`config.mk`:
```
export PLATFORM = ihp-sg13g2
export DESIGN_NAME = regfile_arbiter_flat
export DESIGN_NICKNAME = d
export VERILOG_FILES = /design/src/rtl/regfile_arbiter_if.sv /design/src/rtl/regfile_arbiter.sv /design/src/flat_wrapper.sv
export SDC_FILE = /design/constraint.sdc
export NUM_CORES = 1
export LEC_CHECK = 0
export BUFFER_PORTS_ARGS = -buffer_cell sg13g2_buf_2
export CAP_MARGIN = 10
export CORE_MARGIN = 20
export CORE_UTILIZATION = 53
export DETAILED_ROUTE_END_ITERATION = 12
export PLACE_DENSITY_LB_ADDON = 0.12
export SKIP_CTS_REPAIR_TIMING = 1
export SYNTH_ARGS = -nofsm -noshare
export SYNTH_HDL_FRONTEND = slang
export SYNTH_SLANG_ARGS = --single-unit
```
`constraint.sdc`:
```
create_clock -name clk -period 2.9 [get_ports clk]
set_input_delay 0.58 -clock clk [delete_from_list [all_inputs] [get_ports clk]]
set_output_delay 0.58 -clock clk [all_outputs]
set_load 0.05 [all_outputs]
```
`src/rtl/regfile_arbiter_if.sv`:
```
// Core/debug request buses and register-file port of regfile_arbiter.
// d_lock exists only when REGFILE_ARB_LOCK_EN is defined.
interface regfile_arbiter_if;
  logic       c_req;
  logic       d_req;
  logic [1:0] c_op;
  logic [1:0] d_op;
  logic [3:0] c_a;
  logic [3:0] c_b;
  logic [3:0] d_a;
  logic [3:0] d_b;
  logic [7:0] c_data;
  logic [7:0] d_data;
  logic       c_ack;
  logic       d_ack;
  logic [7:0] c_rdata_a;
  logic [7:0] c_rdata_b;
  logic [7:0] d_rdata_a;
  logic [7:0] d_rdata_b;
  logic [3:0] rf_a_select;
  logic [3:0] rf_b_select;
  logic [7:0] rf_din;
  logic [7:0] rf_constant;
  logic       rf_write_en;
  logic       rf_add;
  logic       rf_move;
  logic [7:0] rf_outA;
  logic [7:0] rf_outB;
  logic       busy;
`ifdef REGFILE_ARB_LOCK_EN
  logic       d_lock;
`endif

  modport slave (
`ifdef REGFILE_ARB_LOCK_EN
    input  d_lock,
`endif
    input  c_req, d_req, c_op, d_op, c_a, c_b, d_a, d_b, c_data, d_data,
    input  rf_outA, rf_outB,
    output c_ack, d_ack, c_rdata_a, c_rdata_b, d_rdata_a, d_rdata_b,
    output rf_a_select, rf_b_select, rf_din, rf_constant,
    output rf_write_en, rf_add, rf_move, busy
  );

  modport master (
`ifdef REGFILE_ARB_LOCK_EN
    output d_lock,
`endif
    output c_req, d_req, c_op, d_op, c_a, c_b, d_a, d_b, c_data, d_data,
    output rf_outA, rf_outB,
    input  c_ack, d_ack, c_rdata_a, c_rdata_b, d_rdata_a, d_rdata_b,
    input  rf_a_select, rf_b_select, rf_din, rf_constant,
    input  rf_write_en, rf_add, rf_move, busy
  );
endinterface

```
`src/rtl/regfile_arbiter.sv`:
```
// Arbitrates a core and a debug requester onto one register-file port (IDLE/ISSUE/ACK).
// Optional debug lock is enabled by defining REGFILE_ARB_LOCK_EN.
module regfile_arbiter #(
  parameter int STARVE_LIMIT = 4
) (
  input logic              clk,
  input logic              reset,
  regfile_arbiter_if.slave bus
);
  localparam int CW = ($clog2(STARVE_LIMIT + 1) < 1) ? 1 : $clog2(STARVE_LIMIT + 1);
  localparam logic [1:0] OP_WRITE = 2'b01;
  localparam logic [1:0] OP_ADD   = 2'b10;
  localparam logic [1:0] OP_MOVE  = 2'b11;

  typedef enum logic [1:0] {IDLE = 2'b00, ISSUE = 2'b01, ACK = 2'b10} state_t;

  state_t        state_r;
  logic [CW-1:0] starve_r;
  logic          gnt_d_r;
  logic          busy_r;
  logic          c_ack_r;
  logic          d_ack_r;
  logic          we_r;
  logic          add_r;
  logic          move_r;
  logic [3:0]    a_sel_r;
  logic [3:0]    b_sel_r;
  logic [7:0]    data_r;
  logic [7:0]    c_rd_a_r;
  logic [7:0]    c_rd_b_r;
  logic [7:0]    d_rd_a_r;
  logic [7:0]    d_rd_b_r;
`ifdef REGFILE_ARB_LOCK_EN
  logic          lock_r;
`endif

  logic       core_req_s;
  logic       starved_s;
  logic       dbg_win_s;
  logic       any_req_s;
  logic [1:0] op_s;
  logic [3:0] a_s;
  logic [3:0] b_s;
  logic [7:0] data_s;
  logic [3:0] a_sel_s;
  logic [3:0] b_sel_s;

  // Arbitration decision and winner payload, including pair-select shaping
  always_comb begin
`ifdef REGFILE_ARB_LOCK_EN
    core_req_s = bus.c_req && !(lock_r && bus.d_lock);
`else
    core_req_s = bus.c_req;
`endif
    starved_s = (int'(starve_r) == STARVE_LIMIT);
    dbg_win_s = bus.d_req && (!core_req_s || starved_s);
    any_req_s = core_req_s || bus.d_req;
    if (dbg_win_s) begin
      op_s   = bus.d_op;
      a_s    = bus.d_a;
      b_s    = bus.d_b;
      data_s = bus.d_data;
    end else begin
      op_s   = bus.c_op;
      a_s    = bus.c_a;
      b_s    = bus.c_b;
      data_s = bus.c_data;
    end
    // Pair ops address an even/odd register pair; B carries a 3-bit pair index
    if (op_s[1]) begin
      a_sel_s = {a_s[3:1], 1'b0};
      b_sel_s = {1'b0, b_s[2:0]};
    end else begin
      a_sel_s = a_s;
      b_sel_s = b_s;
    end
  end

  // Transaction FSM with registered strobes, acks and captured read data
  always_ff @(posedge clk or negedge reset) begin
    if (!reset) begin
      state_r  <= IDLE;
      starve_r <= '0;
      gnt_d_r  <= 1'b0;
      busy_r   <= 1'b0;
      c_ack_r  <= 1'b0;
      d_ack_r  <= 1'b0;
      we_r     <= 1'b0;
      add_r    <= 1'b0;
      move_r   <= 1'b0;
      a_sel_r  <= 4'h0;
      b_sel_r  <= 4'h0;
      data_r   <= 8'h00;
      c_rd_a_r <= 8'h00;
      c_rd_b_r <= 8'h00;
      d_rd_a_r <= 8'h00;
      d_rd_b_r <= 8'h00;
`ifdef REGFILE_ARB_LOCK_EN
      lock_r   <= 1'b0;
`endif
    end else begin
      case (state_r)
        IDLE: begin
          c_ack_r <= 1'b0;
          d_ack_r <= 1'b0;
`ifdef REGFILE_ARB_LOCK_EN
          if (!bus.d_lock) begin
            lock_r <= 1'b0;
          end
`endif
          if (any_req_s) begin
            state_r <= ISSUE;
            busy_r  <= 1'b1;
            gnt_d_r <= dbg_win_s;
            a_sel_r <= a_sel_s;
            b_sel_r <= b_sel_s;
            data_r  <= data_s;
            we_r    <= (op_s == OP_WRITE);
            add_r   <= (op_s == OP_ADD);
            move_r  <= (op_s == OP_MOVE);
            if (dbg_win_s) begin
              starve_r <= '0;
`ifdef REGFILE_ARB_LOCK_EN
              lock_r   <= bus.d_lock;
`endif
            end else if (bus.d_req && !starved_s) begin
              starve_r <= starve_r + CW'(1);
            end else begin
              starve_r <= starve_r;
            end
          end else begin
            state_r <= IDLE;
            busy_r  <= 1'b0;
          end
        end
        ISSUE: begin
          state_r <= ACK;
          we_r    <= 1'b0;
          add_r   <= 1'b0;
          move_r  <= 1'b0;
          c_ack_r <= !gnt_d_r;
          d_ack_r <= gnt_d_r;
        end
        ACK: begin
          state_r <= IDLE;
          busy_r  <= 1'b0;
          c_ack_r <= 1'b0;
          d_ack_r <= 1'b0;
          if (gnt_d_r) begin
            d_rd_a_r <= bus.rf_outA;
            d_rd_b_r <= bus.rf_outB;
          end else begin
            c_rd_a_r <= bus.rf_outA;
            c_rd_b_r <= bus.rf_outB;
          end
        end
        default: begin
          state_r <= IDLE;
          busy_r  <= 1'b0;
          c_ack_r <= 1'b0;
          d_ack_r <= 1'b0;
          we_r    <= 1'b0;
          add_r   <= 1'b0;
          move_r  <= 1'b0;
        end
      endcase
    end
  end

  assign bus.busy        = busy_r;
  assign bus.c_ack       = c_ack_r;
  assign bus.d_ack       = d_ack_r;
  assign bus.rf_write_en = we_r;
  assign bus.rf_add      = add_r;
  assign bus.rf_move     = move_r;
  assign bus.rf_a_select = a_sel_r;
  assign bus.rf_b_select = b_sel_r;
  assign bus.rf_din      = data_r;
  assign bus.rf_constant = data_r;
  // Post-write register values are only visible in ACK, so rdata bypasses the hold register there
  assign bus.c_rdata_a   = (state_r == ACK && !gnt_d_r) ? bus.rf_outA : c_rd_a_r;
  assign bus.c_rdata_b   = (state_r == ACK && !gnt_d_r) ? bus.rf_outB : c_rd_b_r;
  assign bus.d_rdata_a   = (state_r == ACK &&  gnt_d_r) ? bus.rf_outA : d_rd_a_r;
  assign bus.d_rdata_b   = (state_r == ACK &&  gnt_d_r) ? bus.rf_outB : d_rd_b_r;
endmodule

```
`src/flat_wrapper.sv`:
```
// flat-port wrapper written by rule: the top's interface ports become plain ports
module regfile_arbiter_flat 
#(
  parameter int STARVE_LIMIT = 4
)
  (clk, reset, bus_c_req, bus_d_req, bus_c_op, bus_d_op, bus_c_a, bus_c_b, bus_d_a, bus_d_b, bus_c_data, bus_d_data, bus_rf_outA, bus_rf_outB, bus_c_ack, bus_d_ack, bus_c_rdata_a, bus_c_rdata_b, bus_d_rdata_a, bus_d_rdata_b, bus_rf_a_select, bus_rf_b_select, bus_rf_din, bus_rf_constant, bus_rf_write_en, bus_rf_add, bus_rf_move, bus_busy);
  regfile_arbiter_if bus_i ();
  input logic clk;
  input logic reset;
  input wire logic [$bits(bus_i.c_req)-1:0] bus_c_req;
  input wire logic [$bits(bus_i.d_req)-1:0] bus_d_req;
  input wire logic [$bits(bus_i.c_op)-1:0] bus_c_op;
  input wire logic [$bits(bus_i.d_op)-1:0] bus_d_op;
  input wire logic [$bits(bus_i.c_a)-1:0] bus_c_a;
  input wire logic [$bits(bus_i.c_b)-1:0] bus_c_b;
  input wire logic [$bits(bus_i.d_a)-1:0] bus_d_a;
  input wire logic [$bits(bus_i.d_b)-1:0] bus_d_b;
  input wire logic [$bits(bus_i.c_data)-1:0] bus_c_data;
  input wire logic [$bits(bus_i.d_data)-1:0] bus_d_data;
  input wire logic [$bits(bus_i.rf_outA)-1:0] bus_rf_outA;
  input wire logic [$bits(bus_i.rf_outB)-1:0] bus_rf_outB;
  output wire logic [$bits(bus_i.c_ack)-1:0] bus_c_ack;
  output wire logic [$bits(bus_i.d_ack)-1:0] bus_d_ack;
  output wire logic [$bits(bus_i.c_rdata_a)-1:0] bus_c_rdata_a;
  output wire logic [$bits(bus_i.c_rdata_b)-1:0] bus_c_rdata_b;
  output wire logic [$bits(bus_i.d_rdata_a)-1:0] bus_d_rdata_a;
  output wire logic [$bits(bus_i.d_rdata_b)-1:0] bus_d_rdata_b;
  output wire logic [$bits(bus_i.rf_a_select)-1:0] bus_rf_a_select;
  output wire logic [$bits(bus_i.rf_b_select)-1:0] bus_rf_b_select;
  output wire logic [$bits(bus_i.rf_din)-1:0] bus_rf_din;
  output wire logic [$bits(bus_i.rf_constant)-1:0] bus_rf_constant;
  output wire logic [$bits(bus_i.rf_write_en)-1:0] bus_rf_write_en;
  output wire logic [$bits(bus_i.rf_add)-1:0] bus_rf_add;
  output wire logic [$bits(bus_i.rf_move)-1:0] bus_rf_move;
  output wire logic [$bits(bus_i.busy)-1:0] bus_busy;
  assign bus_i.c_req = bus_c_req;
  assign bus_i.d_req = bus_d_req;
  assign bus_i.c_op = bus_c_op;
  assign bus_i.d_op = bus_d_op;
  assign bus_i.c_a = bus_c_a;
  assign bus_i.c_b = bus_c_b;
  assign bus_i.d_a = bus_d_a;
  assign bus_i.d_b = bus_d_b;
  assign bus_i.c_data = bus_c_data;
  assign bus_i.d_data = bus_d_data;
  assign bus_i.rf_outA = bus_rf_outA;
  assign bus_i.rf_outB = bus_rf_outB;
  assign bus_c_ack = bus_i.c_ack;
  assign bus_d_ack = bus_i.d_ack;
  assign bus_c_rdata_a = bus_i.c_rdata_a;
  assign bus_c_rdata_b = bus_i.c_rdata_b;
  assign bus_d_rdata_a = bus_i.d_rdata_a;
  assign bus_d_rdata_b = bus_i.d_rdata_b;
  assign bus_rf_a_select = bus_i.rf_a_select;
  assign bus_rf_b_select = bus_i.rf_b_select;
  assign bus_rf_din = bus_i.rf_din;
  assign bus_rf_constant = bus_i.rf_constant;
  assign bus_rf_write_en = bus_i.rf_write_en;
  assign bus_rf_add = bus_i.rf_add;
  assign bus_rf_move = bus_i.rf_move;
  assign bus_busy = bus_i.busy;
  regfile_arbiter #(.STARVE_LIMIT(STARVE_LIMIT)) u_core (.clk(clk), .reset(reset), .bus(bus_i));
endmodule
```
==> results.txt, run 1 <==
The worst setup slack after placement is 1.01 ns. The max-slew violation count is 0. Based on the critical path, the design can be clocked at up to 456 MHz. The number of buffers between clock root and the deepest sink is 2.

The maximum fanout encountered on the critical timing path came out at 8. For this design, the sink count on the clock tree is 60. The final-stage net count is approximately 420.

The min-delay analysis places its worst path in the category reg -> reg. The core region is 8530 um^2. The final reports fail on max-fanout violations.

The fraction of the mapped netlist area in compound gates came out at 7.96%. TritonCTS built the clock tree. The final setup TNS is 0 ns. The minimum clock period is 2.19 ns. The reported leakage power is approximately 0.19 uW. The number of distinct library cells after synthesis is 27. During placement, the flow inserted port buffers numbering 117.

The post-synthesis net count came out at 283. The diode insertion count for antenna repair is 0. The cell sitting at the root of the clock tree is a sg13g2_buf_4.

In this run the cell area of the synthesized design comes to ~4700 um^2. The start-to-end type of the worst setup path is reg -> out. The number of rows in the core area is 24. The mux cell area share after synthesis came out at 12.5%. The initial antenna violation count came out at 0. Leaving out fill and tap cells, the most frequent cell in the layout is sg13g2_buf_2. After synthesis, the largest family of logic cells by area is multiplexers.

The library cells used most frequently in the layout, excluding fill and tap cells, are 117 x sg13g2_buf_2, 60 x sg13g2_dfrbpq_1, 26 x sg13g2_mux2_1. The max-capacitance violation count is 0. The floorplan step set the die width to 135 um. The count of pins on the block boundary is 118. The final worst setup slack is 0.708 ns.

The worst hold path begins at u_core.bus.rf_b_select[0]$_DFFE_PN0P_. The number of detailed-route iterations in the first pass came out at 5. The top cell type's share of synthesized area came out at between 60 and 70%. The via count of the first global-routing pass is 2,270. The max-fanout violation count is 1. The clock edge transition at the registers on the reported setup and hold paths came out at about 0.03 ns. The total overflow left after global routing is 0.

Setup repair after global routing left no endpoint under its margin. The final hold slack is 0.298 ns. The half-perimeter wire length after detailed placement is 8.48 mm. The source of the worst register-to-register timing path is u_core.starve_r[0]$_DFFE_PN0P_. The data arrival time of the critical path came out at approximately 1.6 ns. The iteration-0 DRC count of the detailed router is roughly 130.

Routability-driven placement finished with a final weighted congestion of about 0.57. The total global routing track utilization is 8.15%. The synthesized-area fraction occupied by and/or/nand/nor cells came out at between 10 and 15%. The number of hold-slack violations in the final timing report came out at 0.

The setup-violating endpoint count in the final report is 0. At the worst endpoint, the required time is 2.32 ns. The total wire length after detailed routing came out at between 10 and 15 mm.

Dividing the detail-routed via count by the number of cells gives 5.68. Clock tree synthesis inserted a total of 17 buffers. In this run the mean area of a mapped cell was around 21 um^2.

The total power divided by cell area is 672 nW/um^2. The sequential element share of the synthesized area is 62.1%. The per-cell routed wire length came out at 27.8 um. The total die area is 18,100 um^2. The worst clock skew came out at 0.00341 ns. The XOR/XNOR share of the synthesized area is 0%. The maximum level of the CTS H-tree came out at 4. The cell count after synthesis is ~230. The synthesized design contains 60 register bits. The worst setup path is captured at a primary output. The slew at the pin with the worst max-slew slack came out at 0.326 ns. The flow ran to the end, but the final reports show violations.

STA classifies the critical path startpoint as a flip-flop. The post-detailed-route DRC marker count is 0. The total via count after detailed routing came out at around 2.1k. The utilization after layout is between 70 and 80%. The overall die height is approximately 130 um. The yosys synthesis warning count is 1. Measured against its own limit, the worst slew margin works out to 87.0%. The detail route stage leaves a number of antenna-violating nets equal to 0.

The critical path startpoint is u_core.state_r[1]$_DFF_PN0_. The final non-filler cell area came out at 6180 um^2. Compared with the post-synthesis result, the final layout area differs by 30.5%. The number of well taps came out at 0. Clock latency on the worst-skew pair, taken at its later pin, is between 0.3 and 0.4 ns. The initial core utilization is a little under three fifths.

The dominant cell type by area after synthesis is sg13g2_dfrbpq_1. Sorting the synthesized cells by area gives the leading types as sg13g2_dfrbpq_1 62%, sg13g2_mux2_1 10%, sg13g2_nand2_1 3.5%. Entering global routing, the biggest net connects 17 pins. The first global-routing pass estimated 15.6 mm of wire. The post-detailed-placement cell area is 5760 um^2. The final worst-path cycle share came out at 75.6%. The fraction of layout cells with a size suffix above 1 is between 30% and 40%. The maximum VDD drop came out at 0.00374 V.
## layout make-up
cell class | count | area, um^2
fillers | 380 | 2360
clock inverters | 4 | 21.8
multi-input cells | 130 | 1500
repair buffers | 138 | 1210
flip-flops and latches | 60 | 2940
clock buffers | 17 | 392
inverters | 19 | 109
## worst paths after layout
kind | to | slack [ns] | cells past startpoint
setup / recovery | bus_c_rdata_a[1] | 0.71 | 6
hold / removal | u_core.bus.rf_b_select[0]$_DFFE_PN0P_ | 0.30 | 2
setup reg to reg | u_core.bus.rf_constant[3]$_DFFE_PN0P_ | 1.60 | 6
hold reg to reg | u_core.bus.rf_b_select[0]$_DFFE_PN0P_ | 0.30 | 2
max in group asynchronous | u_core.c_rd_a_r[3]$_DFFE_PN0P_ | 1.73 | 4
min in group asynchronous | u_core.bus.rf_constant[6]$_DFFE_PN0P_ | 0.48 | 1
## routing by layer
metal / track usage [%] / up-vias / routed length [um]
Metal2: 20.8 / 962 / 5490
Metal4: 0 / 0 / 133
Metal3: 12.8 / 28 / 4590
Metal5: 0 / - / 0
Metal1: - / 1100 / -
## report_power, final
| part | total (uW) | internal [uW] | switching (uW) |
|---|---|---|---|
| combinational | 1720 | 542 | 1180 |
| clock | 643 | 418 | 225 |
| sequential | 1780 | 1660 | 120 |
| total | 4150 | 2620 | 1530 |
## worst max-delay path, stage by stage (launching register included)
cell	delay [ns]
sg13g2_dfrbpq_1	0.24
sg13g2_inv_4	0.04
sg13g2_nor3_2	0.19
sg13g2_buf_1	0.20
sg13g2_buf_1	0.24
sg13g2_mux2_1	0.23
sg13g2_buf_2	0.15
## state kept, by name, indices dropped and copies added (netlist names), 2 cells and up
| signal | cells |
|---|---|
| u_core.bus.rf_b_select | 4 |
| u_core.starve_r | 3 |
| u_core.d_rd_a_r | 8 |
| u_core.c_rd_a_r | 8 |
| u_core.state_r | 2 |
| u_core.bus.rf_a_select | 4 |
| u_core.bus.rf_constant | 8 |
| u_core.c_rd_b_r | 8 |
| u_core.d_rd_b_r | 8 |
## logic make-up after synthesis
kind of cell	after synthesis
multiplexers	32
AND/OR/NAND/NOR	60
flip-flops	60
AO/OA/AOI/OAI	38
buffers and inverters	37
## stage by stage
stage | cells | power, uW
final | 368 | 4150
after global routing | 368 | 4320
after CTS | 368 | 4180
after detailed placement | 347 | 3530
after global placement | 347 | 3500
after floorplan | 227 | 3030
## cells in the mapped netlist
master	number
sg13g2_nor2_1	1
sg13g2_or2_2	1
sg13g2_buf_2	2
sg13g2_nand4_1	7
sg13g2_nand3b_1	1
sg13g2_o21ai_1	5
sg13g2_mux2_2	6
sg13g2_or2_1	1
sg13g2_nand2_2	1
sg13g2_inv_1	18
sg13g2_nor3_2	1
sg13g2_a21o_1	2
sg13g2_nor2b_1	6
sg13g2_inv_4	1
sg13g2_a22oi_1	14
sg13g2_a21oi_1	17
sg13g2_mux2_1	26
sg13g2_buf_1	13
sg13g2_nand3_1	11
sg13g2_nand2_1	23
sg13g2_buf_8	3
sg13g2_and2_1	1
sg13g2_nor3_1	2
sg13g2_dfrbpq_1	60
sg13g2_nor2_2	1
sg13g2_and3_1	1
sg13g2_nand2b_1	2
No activity file was read; power rests on OpenSTA's default activity.
==> run 2, diff against run 1 <==
Settings changed: ABC_AREA set to 1, CORE_UTILIZATION 53 to 44.
Clock period 2.9 ns to 1.9 ns, I/O delays scaled along.
==> run 2 against run 1 <==
The run still ends with max-fanout violations unresolved. Highest routed layer unchanged. Global-route usage down 1.2 points. Clock power up 53%. Non-clock buffer count up 15. First-iteration DRC count down 1.6%. Routed wire length up 2.8%. Synthesized cell count up 27%. Count of clock-buffer cells in the layout unchanged. Largest power group unchanged. Sequential power up 51%. Combinational power up 52%. Register-to-register slack worse by 0.88 ns. Clock skew about the same. Utilization down 10 points.
==> results.txt, run 2 <==
The slew at the pin with the worst max-slew slack came out at 0.347 ns (+0.0212 ns). The total wire length after detailed routing is 10.5 mm (+2.8%). The number of inserted filler cells in the final layout came out at 567 (+49%). The most used flip-flop cell after synthesis is sg13g2_dfrbpq_1. The run finished, with violations left. Counting instances in the post-synthesis netlist gives the leading cell types as 69 x sg13g2_nand2_1, 60 x sg13g2_dfrbpq_1, 40 x sg13g2_o21ai_1, 38 x sg13g2_inv_1, 15 x sg13g2_buf_1. The number of distinct library cells after synthesis came out at 23 (-15%). The count of pins on the block boundary is 118 (unchanged). The total global routing track utilization is 7.00% (-1.2 points). The setup-violating endpoint count in the final report is 0 (unchanged). The post-synthesis net count came out at 345 (+22%). The worst setup path is of the reg -> out kind. The via-per-instance ratio came out at 5.25 (-7.6%).

The total standard cell area after synthesis came out at 4820 um^2 (+1.8%). The power share of the sequential group came out at 42.7% (-0.3 points). The pin count of the biggest net entering global routing came to 17 (unchanged). The overall die height is 145 um (+7.5%).

The maximum VDD drop is 0.0132 V (+250%). The per-cell routed wire length is 23.8 um (-14%). The max-slew violation count was 0 (unchanged). The final setup TNS came out at 0 ns (unchanged). The switching power total was 2390 uW (+57%). The Metal4 wire length is 107 um (-20%). The later-pin clock latency in the skew report is 0.32 ns (about the same). The initial core utilization came out at 47.1% (-8.4 points). The average cell area after synthesis is 16.7 um^2 (-20%). The sequential element share of the synthesized area came to 61.0% (-1.1 points). The wire length of the first global-routing pass is 16.2 mm (+3.8%).

The clock sink total came out at 60 (unchanged). The total via count after detailed routing was 2,319 (+11%). The share of power burned in combinational logic is 41.7% (+0.2 points). The iteration-0 DRC count of the detailed router came out at 126 (-1.6%). The yosys synthesis warning count came out at 1 (unchanged). The clock edge transition at the registers on the reported setup and hold paths is 0.03 ns (about the same). The largest total area in the synthesized netlist belongs to sg13g2_dfrbpq_1.

The relative contribution of the clock network to total power came out at 15.7% (+0.2 points). The most instantiated library cell after synthesis is sg13g2_nand2_1. The number of register bits inferred by synthesis was 60 (unchanged).

The global placer's final weighted congestion is 0.605 (+6.2%). The top cell type's share of synthesized area came out at 61.0% (-1.1 points). The utilization after layout is 62.4% (-10 points). The max-fanout violation count is 1 (unchanged).

Yosys attributes the largest share of cell area to sg13g2_dfrbpq_1 61%, sg13g2_nand2_1 10%, sg13g2_o21ai_1 7.5%. The slowest stage of the critical path is the sg13g2_dfrbpq_1 cell. The data arrival time of the critical path came out at 1.38 ns (-0.23 ns). The number of detailed-route iterations in the first pass was 4 (-1). Setup repair after global routing left no endpoint under its margin. The reported leakage power is 0.276 uW (+42%).

The cell count after synthesis came to 289 (+27%). The worst clock skew is 0.00314 ns (-0.000265 ns). The maximum fanout encountered on the critical timing path came to 8 (unchanged).

The buffer cell driving the clock tree root is sg13g2_buf_4. STA classifies the critical path endpoint as a primary output. The clock tree from TritonCTS is done.

The total die area is 20,900 um^2 (+16%). The die extent in x came to 145 um (+7.5%). The number of rows in the core area came out at 26 (+8.3%). In the layout the commonest cells are 119 x sg13g2_buf_2, 67 x sg13g2_nand2_1, 60 x sg13g2_dfrbpq_1. The area growth from synthesis to layout came out at 32.7%. The share of total power consumed by net switching came out at 38.1% (+1.3 points). In this run the worst hold path is classified as in -> reg. The relative slew slack came to 86.2% (-0.85 points). The number of hold-slack violations in the final timing report is 0 (unchanged). The post-detailed-route DRC marker count is 0 (unchanged). The number of buffers between clock root and the deepest sink came to 2 (unchanged).

The area inside the core boundary came to 10,200 um^2 (+20%). The routed length on Metal2 was 5.76 mm (+4.8%). The detailed-routed wire length on Metal3 came out at 4.64 mm (+1.1%). The half-perimeter wire length after detailed placement came to 8.63 mm (+1.8%). The number of buffers inserted during clock tree synthesis is 17 (unchanged). The initial antenna violation count came out at 0 (unchanged). The most numerous cell type found on the critical path is sg13g2_buf_2. The data required time of the critical path came out at 1.52 ns (-0.80 ns).

The final reports fail on max-fanout violations. The maximum level of the CTS H-tree is 4 (unchanged). The cell internal power dissipation came out at 3890 uW (+48%). STA classifies the critical path startpoint as a flip-flop.

The library cell used most frequently in the layout, excluding fill and tap cells, is sg13g2_buf_2. The maximum clock frequency came out at 567 MHz. The fraction of layout cells with a size suffix above 1 was 35.1% (-4.3 points). The number of well taps was 0 (unchanged). The final worst-path cycle share is between 90% and 100%. The final-stage net count is 496 (+18%).

The delay of the slowest critical-path stage came out at 0.19 ns (-0.05 ns). The via count of the first global-routing pass was 2,475 (+9.0%). The diode insertion count for antenna repair was 0 (unchanged). The minimum clock period is 1.76 ns. The count of antenna-violating nets left after detailed routing is 0 (unchanged). The overflow left after global routing came out at 0 (unchanged).

The total power divided by cell area came out at 984 nW/um^2 (+46%). The signal on the critical path passes through inv_1 -> nor2_1 -> nand2_2 -> buf_2 -> buf_2 -> o21ai_1 -> buf_2. The number of buffers added on ports is 117 (unchanged). The max-capacitance violation count came out at 0 (unchanged).
-- run 2: kinds of logic (layout without fill, tap and decap cells) --
family | count (synthesis) | count (layout) | synth area share, %
and+or+nand+nor | 101 | 101 | 16.8
AOI/OAI and AO/OA | 67 | 67 | 13.3
DFF | 60 | 60 | 61.0
buffers and inverters | 60 | 213 | 8.55
xor gates and xnor gates | 1 | 1 | 0.301
-- run 2: cell type report --
| type | count | area, um^2 | share of cell area [%] |
|---|---|---|---|
| multi-input combinational | 169 | 1470 | 23.1 |
| clock buffer | 17 | 392 | 6.13 |
| timing repair buffer | 153 | 1350 | 21.1 |
| sequential | 60 | 2940 | 46.0 |
| inverter | 39 | 214 | 3.35 |
| clock inverter | 4 | 21.8 | 0.341 |
-- run 2: path summary, 6_finish.rpt --
kind	startpoint	endpoint	slack [ns]	cells past startpoint
min in group asynchronous	reset	u_core.c_rd_a_r[0]$_DFFE_PN0P_	0.29	1
setup / recovery	u_core.state_r[1]$_DFF_PN0_	bus_d_rdata_a[7]	0.14	7
setup reg to reg	u_core.starve_r[0]$_DFFE_PN0P_	u_core.bus.rf_constant[3]$_DFFE_PN0P_	0.72	8
hold / removal	bus_d_a[2]	u_core.bus.rf_a_select[2]$_DFFE_PN0P_	0.23	3
hold reg to reg	u_core.gnt_d_r$_DFFE_PN0P_	u_core.bus.c_ack$_DFF_PN0_	0.27	1
max in group asynchronous	reset	u_core.bus.rf_constant[1]$_DFFE_PN0P_	1.10	3
-- run 2: critical path: cells and delay by family, from the launching register on --
kind            cells  cell delay, ns
compound gates      1            0.13
buf+inv             4            0.50
flops               1            0.19
simple gates        2            0.24
-- run 2: power by group through the flow --
stage               sequential (uW)  combinational [uW]  clock [uW]
finish                         2680                2620         986
floorplan                      3020                1490           0
detailed placement             2700                2620           0
CTS                            2690                2630        1010
global route                   2720                2810        1060
global placement               2690                2610           0
-- run 2: per-stage QoR --
step                setup slack, ns  cells  instance area, um^2  hold WS [ns]  total power (uW)
floorplan                     0.537    289                 4820         0.244              4510
global placement              0.452    419                 5950         0.262              5300
detailed placement            0.366    419                 5950         0.255              5330
CTS                          0.0141    440                 6360         0.216              6330
global route                0.00238    442                 6390         0.216              6590
finish                        0.137    442                 6390         0.232              6290
-- run 2: per-layer routing --
layer	share of wire (%)	up-vias	GRT usage, %
Metal4	1.0	0	0
Metal1	-	1268	-
Metal3	44	30	11.1
Metal5	0	-	0
Metal2	55	1021	17.7
==> run 3, diff against run 2 <==
Settings changed: PLACE_DENSITY set to 0.87, PLACE_DENSITY_LB_ADDON 0.12 to unset.
==> run 3 against run 2 <==
The flow still finishes with violations (max-fanout violations). Flip-flop and latch count is the same. Routed wire length grew 3.5%. Clock power shrank 0.8%. Final cell count shrank 1.4%. Die area is the same. Clock skew shrank 0.0011 ns. Largest cell class unchanged.
==> results.txt, run 3 (same netlist as run 2, synthesis figures left out) <==
The fraction of layout cells with a size suffix above 1 came to 34.9% (-0.21 points). In the layout the commonest cells are 118 x sg13g2_buf_2, 68 x sg13g2_nand2_1, 60 x sg13g2_dfrbpq_1. The global placer's final weighted congestion was 0.594 (-1.7%). The final setup TNS is 0 ns (unchanged). The worst clock skew came out at 0.00199 ns (-0.00115 ns). The relative slew slack came to 84.4% (-1.8 points).

The flop-to-flop setup slack came to 0.76 ns (+0.04 ns). Traced cell by cell, the critical path runs through inv_1 -> nor2_1 -> nand2_2 -> buf_1 -> buf_1 -> o21ai_1 -> buf_2. The via count of the first global-routing pass was 2,386 (-3.6%).

The maximum level of the CTS H-tree is 4 (unchanged). The number of buffers between clock root and the deepest sink is 2 (unchanged). The initial antenna violation count came out at 0 (unchanged). The number of buffers inserted during clock tree synthesis was 17 (unchanged).

The max-slew violation count came out at 0 (unchanged). The per-cell routed wire length was 24.9 um (+4.9%). The path with the worst hold slack has its endpoint at u_core.bus.rf_b_select[2]$_DFFE_PN0P_. The maximum fanout encountered on the critical timing path is 8 (unchanged). The critical path in this run is classified as reg -> out. The setup-violating endpoint count in the final report is 0 (unchanged).

In this design, the critical path's most frequently occurring cell is sg13g2_buf_1. The utilization after layout came to 61.8% (-0.64 points). The number of well taps came out at 0 (unchanged). The number of buffers added on ports is 117 (unchanged). Setup repair after global routing left no endpoint under its margin.

The class of the most critical hold timing path is in -> reg. The post-detailed-route DRC marker count was 0 (unchanged). The max-fanout violation count is 1 (unchanged). The initial core utilization came out at 47.1% (unchanged). The minimum clock period came out at 1.78 ns (+0.0157 ns). The number of hold-slack violations in the final timing report is 0 (unchanged). The number of detailed-route iterations in the first pass is 4 (unchanged). The area inside the core boundary is 10,200 um^2 (unchanged). The later-pin clock latency in the skew report came out at 0.32 ns (about the same).

Compared with the post-synthesis result, the final layout area differs by 31.3%. The reported leakage power came out at 0.286 uW (+3.7%). The number of rows in the core area came out at 26 (unchanged). The max-capacitance violation count was 0 (unchanged). The endpoint identified for the worst register-to-register timing path is u_core.bus.rf_constant[4]$_DFFE_PN0P_.

The final worst setup slack came out at 0.121 ns (-0.0157 ns). The element type at the critical path start is a flip-flop. The startpoint identified for the worst hold timing path is bus_d_b[2]. The depth of the worst hold-timing path is 3 (unchanged). The count of pins on the block boundary came to 118 (unchanged). The number of cells on the critical path was 7 (unchanged). The checks that failed: max-fanout violations. The final worst-path cycle share is 93.6% (+0.82 points). The total chip power is 6270 uW (-0.34%). The worst register-to-register path begins at u_core.starve_r[0]$_DFFE_PN0P_.

The count of antenna-violating nets left after detailed routing came out at 0 (unchanged). The worst setup slack after placement came out at 0.408 ns (+0.0415 ns). The wire length of the first global-routing pass is 16.4 mm (+1.7%). The total global routing track utilization is 7.15% (+0.16 points).

The clock sink total came out at 60 (unchanged). The number of cells on the worst reg-to-reg path is 8 (unchanged). The data arrival time of the critical path is 1.40 ns (+0.02 ns). The worst path buffer plus inverter count is 4 (unchanged).

The run finished, with violations left. TritonCTS built the clock tree. The diode insertion count for antenna repair is 0 (unchanged). The overflow left after global routing is 0 (unchanged).

Leaving out fill and tap cells, the most frequent cell in the layout is sg13g2_buf_2. The final-stage net count came to 490 (-1.2%). The overall die height came out at 145 um (unchanged). The data required time of the critical path came out at 1.52 ns (about the same). CTS placed an instance of sg13g2_buf_4 at the clock tree root. On the critical path the largest part of the delay comes from buffers and inverters. The die extent in x came to 145 um (unchanged). The half-perimeter wire length after detailed placement came out at 9.03 mm (+4.6%). The slew at the pin with the worst max-slew slack is 0.391 ns (+0.0441 ns). The iteration-0 DRC count of the detailed router is 155 (+23%). The via-per-instance ratio is 5.40 (+2.9%). The total die area came out at 20,900 um^2 (unchanged). The clock edge transition at the registers on the reported setup and hold paths came out at 0.03 ns (about the same). The delay of the slowest critical-path stage was 0.19 ns (about the same). The worst-path cell with the longest stage delay is sg13g2_dfrbpq_1. The maximum VDD drop came out at 0.0107 V (-19%). The pin count of the biggest net entering global routing came out at 17 (unchanged). The total wire length after detailed routing was 10.9 mm (+3.5%). The maximum clock frequency came out at 562 MHz (-0.88%). The total via count after detailed routing is 2,355 (+1.6%).

The total power divided by cell area came out at 991 nW/um^2 (+0.69%). STA classifies the critical path endpoint as a primary output.
## run 3: report_power, final
| group | total, uW | switching, uW | internal [uW] |
|---|---|---|---|
| combinational | 2600 | 1910 | 689 |
| sequential | 2690 | 156 | 2530 |
| clock | 978 | 340 | 638 |
| total | 6270 | 2410 | 3860 |
## run 3: metrics by stage
stage          cell area, um^2  hold WS (ns)  cells
6_report                  6330         0.235    436
4_1_cts                   6320         0.224    436
3_5_place_dp              5910         0.257    415
2_1_floorplan             4820         0.244    289
3_3_place_gp              5910         0.264    415
5_1_grt                   6330         0.225    436
## run 3: worst max path at each step
stage	end	slack, ns	startpoint
global placement	bus_c_rdata_b[0]	0.49	u_core.state_r[1]$_DFF_PN0_
finish	bus_c_rdata_b[0]	0.12	u_core.state_r[1]$_DFF_PN0_
global route	bus_c_rdata_b[0]	0.002	u_core.state_r[1]$_DFF_PN0_
floorplan	bus_c_rdata_a[0]	0.54	u_core.state_r[1]$_DFF_PN0_
CTS	bus_c_rdata_b[0]	0.04	u_core.state_r[1]$_DFF_PN0_
detailed placement	bus_c_rdata_b[0]	0.41	u_core.state_r[1]$_DFF_PN0_
## run 3: final cells by class
cell class	count	area (um^2)
clock buffer	17	392
clock inverter	4	21.8
fill	546	3910
inverter	39	214
multi-input combinational	169	1470
sequential	60	2940
timing repair buffer	147	1290
## run 3: worst reg2reg max path: stages (launching register included)
cell and delay, ns:
sg13g2_dfrbpq_1 0.22, sg13g2_nor2_2 0.06, sg13g2_nand2_2 0.05, sg13g2_nand2_2 0.10
sg13g2_nand2_2 0.09, sg13g2_buf_1 0.16, sg13g2_buf_1 0.16, sg13g2_a21oi_1 0.09
sg13g2_a22oi_1 0.08
## run 3: routing by layer
metal   routed length, um  global-route usage [%]
Metal2               6010                    19.1
Metal3               4580                    10.5
Metal4                281                       0
Metal5                  2                       0
